$ cat src/rtl/run_detect_pkg.sv
// Shared types and helpers for the run detector.
//   state_t   : control FSM encoding (IDLE, COUNT, INRUN)
//   run_cnt_w : width of a counter that must hold 0..run_len
package run_detect_pkg;

    typedef enum logic [1:0] {
        IDLE  = 2'd0,
        COUNT = 2'd1,
        INRUN = 2'd2
    } state_t;

    function automatic int unsigned run_cnt_w(input int unsigned run_len);
        return 32'($clog2(run_len + 32'd1));
    endfunction

endpackage

$ cat src/rtl/run_detect_ctrl_sat_counter.sv
// Saturating up-counter with synchronous clear.
// Ports:
//   clk, rst : clock, synchronous active-high reset
//   clr      : synchronous clear (wins over inc)
//   inc      : increment request; ignored once cnt reaches MAX
//   cnt      : registered count value
module sat_counter #(
    parameter int unsigned W   = 8,
    parameter int unsigned MAX = 255
) (
    input  logic         clk,
    input  logic         rst,
    input  logic         clr,
    input  logic         inc,
    output logic [W-1:0] cnt
);

    always_ff @(posedge clk) begin
        if (rst || clr) begin
            cnt <= '0;
        end else if (inc && (cnt != W'(MAX))) begin
            cnt <= cnt + W'(1);
        end
    end

endmodule

$ cat src/rtl/run_detect_ctrl.sv
// Run detector: captures a threshold from the sample stream on command, then
// counts runs of RUN_LEN or more consecutive valid samples strictly beyond it.
// Optional feature macro: RUN_DETECT_MAX_RUN_EN adds max_run (longest run seen).
// Ports:
//   clk, rst      : clock, synchronous active-high reset
//   strt_cap_cmp  : capture sig as threshold, clear counters, start comparing
//   stop          : return to IDLE, hold thr and n_runs
//   sig, sig_vld  : sample and its valid qualifier
//   thr           : captured threshold
//   n_runs        : saturating count of qualifying runs since capture
//   run_det       : one-cycle pulse when a run reaches RUN_LEN
//   in_run        : current run length is at least RUN_LEN
//   busy          : FSM not in IDLE
//   max_run       : (macro only) longest run since capture, in samples
module run_detect_ctrl
    import run_detect_pkg::*;
#(
    parameter int unsigned DATA_W  = 12,
    parameter int unsigned RUN_LEN = 4,
    parameter int unsigned CNT_W   = 8,
    parameter int unsigned ABOVE   = 1
) (
    input  logic              clk,
    input  logic              rst,
    input  logic              strt_cap_cmp,
    input  logic              stop,
    input  logic [DATA_W-1:0] sig,
    input  logic              sig_vld,
    output logic [DATA_W-1:0] thr,
    output logic [CNT_W-1:0]  n_runs,
    output logic              run_det,
    output logic              in_run,
    output logic              busy
`ifdef RUN_DETECT_MAX_RUN_EN
    ,
    output logic [15:0]       max_run
`endif
);

    localparam int unsigned RCW      = run_cnt_w(RUN_LEN);
    localparam int unsigned NRUN_MAX = (2 ** CNT_W) - 1;

    state_t           state;
    state_t           state_nxt;
    logic [RCW-1:0]   run_cnt;
    logic             qual;
    logic             thr_ld;
    logic             run_clr;
    logic             run_inc;
    logic             nrun_clr;
    logic             nrun_inc;
    logic             det_nxt;

    // Strict compare; equality never qualifies.
    assign qual = (ABOVE != 0) ? (sig > thr) : (sig < thr);

    // State, threshold and registered status outputs.
    always_ff @(posedge clk) begin
        if (rst) begin
            state   <= IDLE;
            thr     <= '0;
            run_det <= 1'b0;
            in_run  <= 1'b0;
            busy    <= 1'b0;
        end else begin
            state   <= state_nxt;
            if (thr_ld) begin
                thr <= sig;
            end
            run_det <= det_nxt;
            in_run  <= (state_nxt == INRUN);
            busy    <= (state_nxt != IDLE);
        end
    end

    // Next state and counter controls; capture beats stop.
    always_comb begin
        state_nxt = state;
        thr_ld    = 1'b0;
        run_clr   = 1'b0;
        run_inc   = 1'b0;
        nrun_clr  = 1'b0;
        nrun_inc  = 1'b0;
        det_nxt   = 1'b0;
        if (strt_cap_cmp) begin
            thr_ld    = 1'b1;
            run_clr   = 1'b1;
            nrun_clr  = 1'b1;
            state_nxt = COUNT;
        end else if (stop) begin
            run_clr   = 1'b1;
            state_nxt = IDLE;
        end else if (sig_vld) begin
            case (state)
                COUNT: begin
                    if (qual) begin
                        run_inc = 1'b1;
                        // This sample completes the run.
                        if (run_cnt == RCW'(RUN_LEN - 1)) begin
                            nrun_inc  = 1'b1;
                            det_nxt   = 1'b1;
                            state_nxt = INRUN;
                        end
                    end else begin
                        run_clr = 1'b1;
                    end
                end
                INRUN: begin
                    if (!qual) begin
                        run_clr   = 1'b1;
                        state_nxt = COUNT;
                    end
                end
                default: ;
            endcase
        end
    end

    sat_counter #(.W(RCW), .MAX(RUN_LEN)) u_run_cnt (
        .clk (clk),
        .rst (rst),
        .clr (run_clr),
        .inc (run_inc),
        .cnt (run_cnt)
    );

    sat_counter #(.W(CNT_W), .MAX(NRUN_MAX)) u_n_runs (
        .clk (clk),
        .rst (rst),
        .clr (nrun_clr),
        .inc (nrun_inc),
        .cnt (n_runs)
    );

`ifdef RUN_DETECT_MAX_RUN_EN
    logic [15:0] len_cnt;
    logic        len_inc;
    logic [15:0] len_nxt;

    // Full run length keeps counting past RUN_LEN, up to 0xFFFF.
    assign len_inc = (state != IDLE) && !strt_cap_cmp && !stop && sig_vld && qual;
    assign len_nxt = len_cnt + 16'd1;

    sat_counter #(.W(16), .MAX(16'hFFFF)) u_len_cnt (
        .clk (clk),
        .rst (rst),
        .clr (run_clr),
        .inc (len_inc),
        .cnt (len_cnt)
    );

    // Track the value the length counter takes this edge.
    always_ff @(posedge clk) begin
        if (rst || strt_cap_cmp) begin
            max_run <= '0;
        end else if (len_inc && (len_cnt != 16'hFFFF) && (len_nxt > max_run)) begin
            max_run <= len_nxt;
        end
    end
`endif

endmodule

$ cat config.mk
export PLATFORM = ihp-sg13g2
export DESIGN_NAME = run_detect_ctrl
export DESIGN_NICKNAME = d
export VERILOG_FILES = /design/src/rtl/run_detect_pkg.sv /design/src/rtl/run_detect_ctrl_sat_counter.sv /design/src/rtl/run_detect_ctrl.sv
export SDC_FILE = /design/constraint.sdc
export NUM_CORES = 1
export LEC_CHECK = 0
export BUFFER_PORTS_ARGS = -buffer_cell sg13g2_buf_2
export CORE_MARGIN = 24
export CORE_UTILIZATION = 55
export DETAILED_ROUTE_END_ITERATION = 10
export PLACE_DENSITY = 0.77
export SYNTH_ARGS = -nofsm -noshare
export SYNTH_HDL_FRONTEND = slang
export SYNTH_SLANG_ARGS = --single-unit
$ cat constraint.sdc
create_clock -name clk -period 1.5 [get_ports clk]
set_input_delay 0.15 -clock clk [delete_from_list [all_inputs] [get_ports clk]]
set_output_delay 0.15 -clock clk [all_outputs]
set_load 0.1 [all_outputs]
Yosys cells after proc, flatten, opt, wreduce, memory -nomap -nowiden
Index checks and enable logic that the tools add are counted.

Register bits after elaboration: 28. Bits of input ports: 17. Output and inout bits: 23. Logic and storage cells: 46.

Add/sub/neg operators: 2. Order comparisons: 1. Equal/unequal tests: 6. Mux-type cells: 24. Reductions and logical operators: 6.

Operators by type and width (count): $mux 1 (17); $gt 12x12->1 (1); $mux 2 (6); $add 8x1->8 const B (1); $ne 8x8->1 const B (1); $eq 2x2->1 const B (2); $pmux 2 s2 (1); $add 3x1->3 const B (1); $eq 3x2->1 const B (1); $ne 3x3->1 const B (1); $eq 2x1->1 const B (1); $logic_and 1x1->1 (2); $logic_or 1x1->1 (2); $reduce_bool 2->1 (1); $reduce_or 2->1 (1).

Logic depth before layout (Yosys ltp)
Gate-level depths: netlist of run 1.

Depth in word-level cells: 8. Depth in mapped cells: 10. Depth with buffers taken out: 8.

Modules after synthesis
Synthesis of run 1 repeated with hierarchy kept, for this count alone.

Cell total of the unflattened synthesis: 204. Area, all modules: 3024.6 µm².

By module, submodules not included: run_detect_ctrl (instances 1, cells an instance 141, area each 1968.6 µm², seq. area each 832.8 µm²); sat_counter at u_n_runs (instances 1, cells an instance 48, area each 785.6 µm², seq. area each 391.9 µm²); sat_counter at u_run_cnt (instances 1, cells an instance 15, area each 270.3 µm², seq. area each 147.0 µm²).

Worst setup path before layout of run 1
Ideal clock, no wire load.

Path kind: flip-flop to flip-flop. Start: reg thr[5]. End: reg u_n_runs.cnt[1]. Library setup time: 124 ps. Arrival time: 1623 ps. Required time: 1376 ps. Path slack: -247 ps. Stages on the path, launching flop included: 10. Buffers on the path: 1. Clock period less this slack: 1747 ps. Cells stage by stage: dfrbpq_1 -> nor2b_2 -> nand3b_1 -> or4_2 -> nand3_1 -> nor4_2 -> nand4_1 -> buf_4 -> or3_1 -> a21oi_1.

Word-level cells in the longest chain between the ends: 7.

Ends and longest elaborated chain: from (decl) (RTL line run_detect_ctrl.sv:29) `output logic [DATA_W-1:0] thr,`; from (signal assigned) (RTL line run_detect_ctrl.sv:68) `thr <= sig;`; $gt 12x12->1 (RTL line run_detect_ctrl.sv:55) `assign qual = (ABOVE != 0) ? (sig > thr) : (sig < thr);`; $mux 1 (RTL line run_detect_ctrl.sv:96) `if (qual) begin`; $mux 1 (RTL line run_detect_ctrl.sv:94) `case (state)`; $mux 1 (2 in series); $mux 1 (RTL line run_detect_ctrl.sv:85) `if (strt_cap_cmp) begin`; $logic_and 1x1->1 (RTL line run_detect_ctrl_sat_counter.sv:21) `end else if (inc && (cnt != W'(MAX))) begin`; to (signal assigned) (RTL line run_detect_ctrl_sat_counter.sv:22) `cnt <= cnt + W'(1);`; to (decl) (RTL line run_detect_ctrl_sat_counter.sv:15) `output logic [W-1:0] cnt`.

Every way passes these cells. A chain may end at the register's enable or synchronous reset.

Final worst setup path of run 1
Start: reg thr[8]. End: reg u_n_runs.cnt[4].

Same word-level chain as after synthesis.

==> results of run 1 <==
[cell usage in the layout (no fill, tap or decap), drive strengths merged, types with 8 or more instances in the layout]
cell type  count
o21ai         16
dfrbpq        28
xnor2         14
nand4         10
nor2          10
and2           8
nand2b        23
tiehi         28
buf           77
nand2         14
a21oi         21
inv           16
[state kept, by name, summed over array words and instances (netlist names)]
name / cells
busy: 1
in_run: 1
run_det: 1
state: 2
thr: 12
u_n_runs.cnt: 8
u_run_cnt.cnt: 3
[cells by family (layout without fill, tap and decap cells)]
logic type | Yosys count | after routing | synth area share, %
muxes | 1 | 1 | 0.601
other | 1 | 28 | 0.241
xor gates and xnor gates | 14 | 14 | 6.73
DFF | 28 | 28 | 45.5
AOI/OAI and AO/OA | 42 | 42 | 13.4
and+or+nand+nor | 91 | 91 | 28.5
buffers and inverters | 23 | 93 | 5.05
[per-stage QoR]
step / instances / total power [mW] / hold WS [ns]
2_1_floorplan: 227 / 1.20 / 0.203
4_1_cts: 288 / 1.56 / 0.130
5_1_grt: 297 / 1.61 / 0.133
6_report: 297 / 1.56 / 0.129
3_5_place_dp: 270 / 1.26 / 0.317
3_3_place_gp: 270 / 1.26 / 0.314
[path summary, 6_finish.rpt]
kind | start | to | slack [ns]
worst max-delay path | thr[8] | u_n_runs.cnt[4] | -0.03
worst min-delay path | rst | thr[11] | 0.13
worst max register to register | thr[8] | u_n_runs.cnt[4] | -0.03
worst min register to register | thr[0] | thr[0] | 0.34
[metal layers]
layer   wire length (um)  share of wire, %
Metal5                 0                 0
Metal4                94               1.6
Metal3              2650                44
Metal2              3240                54
[repair_timing]
action | 4_1_cts | 5_1_grt
gates resized for setup | 2 | 6
setup endpoints to repair | 7 | 15
setup buffers | 10 | 10
pin swaps | 10 | 8
[area by class of cell]
type / instances / area, sq um
Timing Repair Buffer: 69 / 586
Fill cell: 238 / 1160
Inverter: 16 / 87.1
Clock buffer: 8 / 94.3
Sequential cell: 28 / 1390
Multi-Input combinational cell: 148 / 1500
Tie cell: 28 / 203
[worst max-delay path, stage by stage (launching register included)]
cell	delay [ns]
dfrbpq_2	0.20
xnor2_1	0.10
nand4_1	0.06
buf_2	0.09
or4_2	0.09
nand3_1	0.10
nor4_2	0.17
nand4_1	0.21
buf_1	0.11
buf_2	0.07
or3_1	0.13
a21oi_1	0.07
[power groups by stage]
stage               Clock, mW  Combinational (mW)  Sequential [mW]
floorplan                   0              0.0831             1.12
global placement            0               0.194             1.06
detailed placement          0               0.196             1.06
CTS                     0.313               0.203             1.05
global route            0.335               0.231             1.05
finish                  0.304               0.212             1.05
==> flow_metrics.py, run 1 <==
metrics = {
    "timing": {
        "slew_violations": 0,
        "worst_pin_slew_ns": 0.241,
        "fin_crit_sh_pct": 102,
        "setup_ws_ns": -0.0307,
        "hold_violations": 0,
        "fin_worst_skew_ns": 0.00826,
        "clock.fmax_mhz": 653,
        "tns_ns": -0.163,
        "drv_fanout": 0,
        "period_minus_slack_ns": 1.53,
        "finalSetupViolations": 7,
        "max_slew_margin_pct": 90.4,
        "rsz0062_at_grt": "yes",
    },
    "final_layout": {
        "area_growth_syn_to_layout_pct": 28.2,
        "antenna_cells": 0,
        "design_area_sq_um": 3870,
        "layout-drive-gt1-share_pct": 23.9,
        "final_util_pct": 76.9,
        "fin_nets": 313,
    },
    "setup_path": {
        "r2r_cells": 11,
        "worstPathRequired_ns": 1.58,
        "crit_fanout": 3,
        "cp-end-kind": "flip-flop",
        "setup.worst_path.class": "flip-flop to flip-flop",
        "critPathArrivalTime_ns": 1.61,
        "critPathLaunchType": "flip-flop",
    },
    "route": {
        "drt_iter0_drc": 56,
        "num_vias": 1538,
        "routed_via_density": 5.18,
        "drc": 0,
        "firstDrtPassIters": 4,
        "ant_nets": 0,
        "routed_wl_um": 5980,
        "post_drt_wl_per_cell_um": 20.1,
    },
    "placement": {
        "placed_cell_area_sq_um": 3610,
        "pre_cts_ws_ns": -0.0507,
        "io_buffers": 39,
        "routabilityCongestion": 0.499,
        "post-dp-hpwl_um": 4560,
    },
    "logic_synthesis": {
        "ys_top_cells_by_count": "28 x dfrbpq_1, 23 x nand2b_1, 21 x a21oi_1",
        "synth_seq_area_share_pct": 45.5,
        "synth_cell_type_count": 27,
        "syn_area_per_cell_sq_um": 15.1,
        "ys_seq_elements": 28,
        "synth.most_common_cell": "dfrbpq_1",
        "yosys_warnings": 1,
        "yosysTopAreaCell": "dfrbpq_1",
        "synthTopCellsByArea": "dfrbpq_1 45%, nand2b_1 6.9%, xnor2_1 6.7%, a21oi_1 6.3%, o21ai_1 4.8%",
        "synth_top_area_share_pct": 45.5,
        "syn_area_sq_um": 3020,
        "synthCells": 200,
        "synth_flop_cell": "dfrbpq_1",
    },
    "clock_tree": {
        "cts_tree": "built",
        "clk_latency_ns": 0.20,
        "htreeDepth": 2,
        "clock_tree.root_cell": "buf_4",
        "numCtsBuffers": 5,
        "cts-hold-fix-buffers": 0,
        "cts.sinks": 28,
        "cts_buffer_depth": 2,
        "clk_pin_slew_worst_paths_ns": 0.05,
    },
    "power": {
        "internal_power_mw": 1.25,
        "power.leakage_nw": 91.3,
        "p_switching_mw": 0.310,
        "power_density_nw_per_um2": 404,
        "power_frac_seq_pct": 67.0,
        "clkPwrFrac_pct": 19.5,
        "swShare_pct": 19.8,
        "vdd.ir_drop.worst_mv": 5.09,
        "p_comb_share_pct": 13.5,
    },
    "global_route": {
        "grt_pass1_wl_um": 9340,
        "grt_overflow": 0,
        "use_metal4_pct": 0,
        "grt_max_degree": 9,
        "metal3_usage_pct": 9.14,
        "use_metal2_pct": 14.0,
        "grt_pass1_vias": 1572,
        "busiest_layer": "Metal2",
        "track_usage_pct": 5.65,
        "antenna_found_initial": 0,
    },
    "die": {
        "die_w_um": 122,
        "core_sq_um": 5030,
        "tap_cells": 0,
        "num_io_pins": 40,
        "dieArea_sq_um": 14900,
        "rows": 18,
        "die_height_um": 122,
        "start_util_pct": 60.0,
    },
    "min_path": {
        "hp-class": "input port to flip-flop",
        "hold_path_depth": 2,
    },
    "outcome": {
        "violations": "negative setup slack",
        "status": "complete, but fails checks",
    },
    "flow_run": {
        "cap_violations": 0,
    },
}
(Power assumes the default switching activity.)
==> run 2: changes to the inputs <==
Settings changed: CORE_MARGIN 24 to 20, SYNTH_HIERARCHICAL set to 1.
==> flow_metrics.py, run 2 <==
metrics = {
    "outcome": {
        "status": "complete, but fails checks",
        "violations": "negative setup slack",
    },
    "flow_run": {
        "cap_violations": 0,
    },
    "route": {
        "routed_wl_um": 5650,
        "drc": 0,
        "post_drt_wl_per_cell_um": 18.4,
        "ant_nets": 0,
        "drt_iter0_drc": 69,
        "firstDrtPassIters": 4,
        "num_vias": 1619,
        "routed_via_density": 5.27,
    },
    "logic_synthesis": {
        "synth_seq_area_share_pct": 45.4,
        "synth.most_common_cell": "nand2_1",
        "yosysTopAreaCell": "dfrbpq_1",
        "synth_cell_type_count": 30,
        "synthCells": 204,
        "synth_flop_cell": "dfrbpq_1",
        "yosys_warnings": 5,
        "ys_seq_elements": 28,
        "synth_top_area_share_pct": 45.4,
        "synthTopCellsByArea": "dfrbpq_1 45%, a21oi_1 8.1%, nand2_1 7.0%, nand2b_1 3.9%, nor3_1 3.6%",
        "syn_area_sq_um": 3020,
        "ys_top_cells_by_count": "29 x nand2_1, 28 x dfrbpq_1, 27 x a21oi_1",
        "syn_area_per_cell_sq_um": 14.8,
    },
    "final_layout": {
        "area_growth_syn_to_layout_pct": 30.6,
        "largest_register": "thr",
        "largest_register_ffs": 12,
        "mostFrequentLayoutCell": "buf_2",
        "design_area_sq_um": 3950,
        "layout.cells.non_filler": 307,
        "fin_nets": 323,
        "layout-drive-gt1-share_pct": 25.1,
        "antenna_cells": 0,
        "layout_common_cells": "45 x buf_2, 34 x buf_1, 28 x nand2_1, 28 x tiehi, 23 x a21oi_1",
        "largestRegisters": "thr (12), u_n_runs/cnt (8), u_run_cnt/cnt (3)",
        "final_util_pct": 78.5,
    },
    "setup_path": {
        "critPathArrivalTime_ns": 1.71,
        "setup.worst_path.class": "flip-flop to flip-flop",
        "r2r_slack_ns": -0.14,
        "cp_cell_sequence": "nand2b_1 > nand4_1 > or4_1 > nor4_2 > or2_1 > and2_1 > and4_2 > nand3_1 > xor2_1 > nor3_2",
        "worstPathRequired_ns": 1.57,
        "crit_path_end": "u_run_cnt/cnt[2]",
        "r2r_cells": 10,
        "r2r-end": "u_run_cnt/cnt[2]",
        "critPathLaunchType": "flip-flop",
        "crit_fanout": 4,
        "r2r_start": "thr[11]",
        "path_buf_inv": 0,
        "cpLargestDelayFamily": "simple AND/OR/NAND/NOR gates",
        "critPathMaxStageDelay_ns": 0.25,
        "path_depth": 10,
        "cp-end-kind": "flip-flop",
        "cp-startpoint": "thr[11]",
        "slowest_stage": "or4_1",
    },
    "clock_tree": {
        "clock_tree.root_cell": "buf_4",
        "clk_pin_slew_worst_paths_ns": 0.05,
        "clk_latency_ns": 0.19,
        "numCtsBuffers": 5,
        "cts_tree": "built",
        "cts.sinks": 28,
        "cts-hold-fix-buffers": 0,
        "htreeDepth": 2,
        "cts_buffer_depth": 2,
    },
    "die": {
        "rows": 18,
        "num_io_pins": 40,
        "die_w_um": 114,
        "dieArea_sq_um": 13000,
        "core_sq_um": 5030,
        "tap_cells": 0,
        "start_util_pct": 60.1,
        "die_height_um": 114,
    },
    "timing": {
        "max_slew_margin_pct": 91.2,
        "fin_worst_skew_ns": 0.00330,
        "clock.fmax_mhz": 611,
        "period_minus_slack_ns": 1.64,
        "drv_fanout": 0,
        "finalSetupViolations": 12,
        "setup_ws_ns": -0.137,
        "rsz0062_at_grt": "yes",
        "worst_pin_slew_ns": 0.221,
        "fin_crit_sh_pct": 109,
        "tns_ns": -1.06,
        "hold_violations": 0,
        "slew_violations": 0,
    },
    "placement": {
        "routabilityCongestion": 0.531,
        "placed_cell_area_sq_um": 3700,
        "post-dp-hpwl_um": 4320,
        "io_buffers": 39,
        "dp_cells": 287,
    },
    "power": {
        "power.leakage_nw": 88.8,
        "vdd.ir_drop.worst_mv": 5.12,
        "p_total_mw": 1.56,
        "power_density_nw_per_um2": 395,
    },
    "min_path": {
        "hold_start": "rst",
        "hp-class": "input port to flip-flop",
    },
    "global_route": {
        "grt_pass1_wl_um": 9220,
        "grt_pass1_vias": 1636,
        "track_usage_pct": 6.23,
        "antenna_found_initial": 0,
        "grt_overflow": 0,
        "grt_max_degree": 9,
    },
}
==> run 2: cell count changes in the layout (fill, tap and decap cells not counted), moves of 5 or more <==
cell,previous run,this run
inv_1,16,11
xnor2_1,14,3
buf_1,25,34
nand2b_1,23,13
xor2_1,0,6
or3_1,5,0
nand4_1,10,5
o21ai_1,16,6
nor3_1,3,9
nand2_1,14,28
==> run 2: worst min path at each step <==
| stage | endpoint | slack [ns] | cells after the start |
|---|---|---|---|
| 5_1_grt | thr[5] | 0.13 | 2 |
| 3_5_place_dp | u_n_runs/cnt[5] | 0.32 | 2 |
| 2_1_floorplan | u_run_cnt/cnt[2] | 0.21 | 1 |
| 6_report | thr[5] | 0.13 | 2 |
| 4_1_cts | thr[5] | 0.13 | 2 |
| 3_3_place_gp | thr[10] | 0.31 | 2 |
==> run 2: cell type report <==
cell class / count / area, sq um
sequential: 28 / 1390
multi-input combinational: 156 / 1570
timing repair buffer: 76 / 633
tie: 28 / 203
clock buffer: 8 / 94.3
inverter: 11 / 59.9
fill: 222 / 1080
==> run 2: kinds of logic (layout without fill, tap and decap cells) <==
group	Yosys count	in the layout	synth area share, %
and+or+nand+nor	108	108	32.9
AOI/OAI and AO/OA	39	39	12.7
DFF	28	28	45.4
buffers and inverters	17	95	4.02
xor gates and xnor gates	9	9	4.32
other	3	28	0.720
==> run 2: power breakdown <==
part | switching (mW) | internal (mW)
Combinational | 0.141 | 0.0705
Clock | 0.161 | 0.146
Sequential | 0.0108 | 1.03
Total | 0.312 | 1.25
==> run 2: layer usage <==
metal	up-vias	GRT usage (%)	wire [um]
Metal1	893	-	-
Metal2	700	16.2	3200
Metal5	-	0	0
Metal3	26	9.51	2360
Metal4	0	0	93
==> run 2: per-stage QoR <==
step / setup WS (ns) / hold WS [ns]
after CTS: -0.102 / 0.131
after global placement: -0.117 / 0.310
after floorplan: -0.218 / 0.206
after detailed placement: -0.162 / 0.319
final: -0.137 / 0.127
after global routing: -0.235 / 0.130
==> run 2: timing repair <==
| item | CTS | global route |
|---|---|---|
| endpoints found under the setup margin | 9 | 12 |
| gates resized for setup | 4 | 13 |
| pin swaps | 11 | 9 |
| setup buffers | 11 | 2 |
==> run 2: worst register-to-register path, stage by stage (launching register included) <==
cell,delay [ns]
dfrbpq_2,0.19
nand2b_1,0.05
nand4_1,0.15
or4_1,0.26
nor4_2,0.17
or2_1,0.11
and2_1,0.09
and4_2,0.20
nand3_1,0.09
xor2_1,0.12
nor3_2,0.09
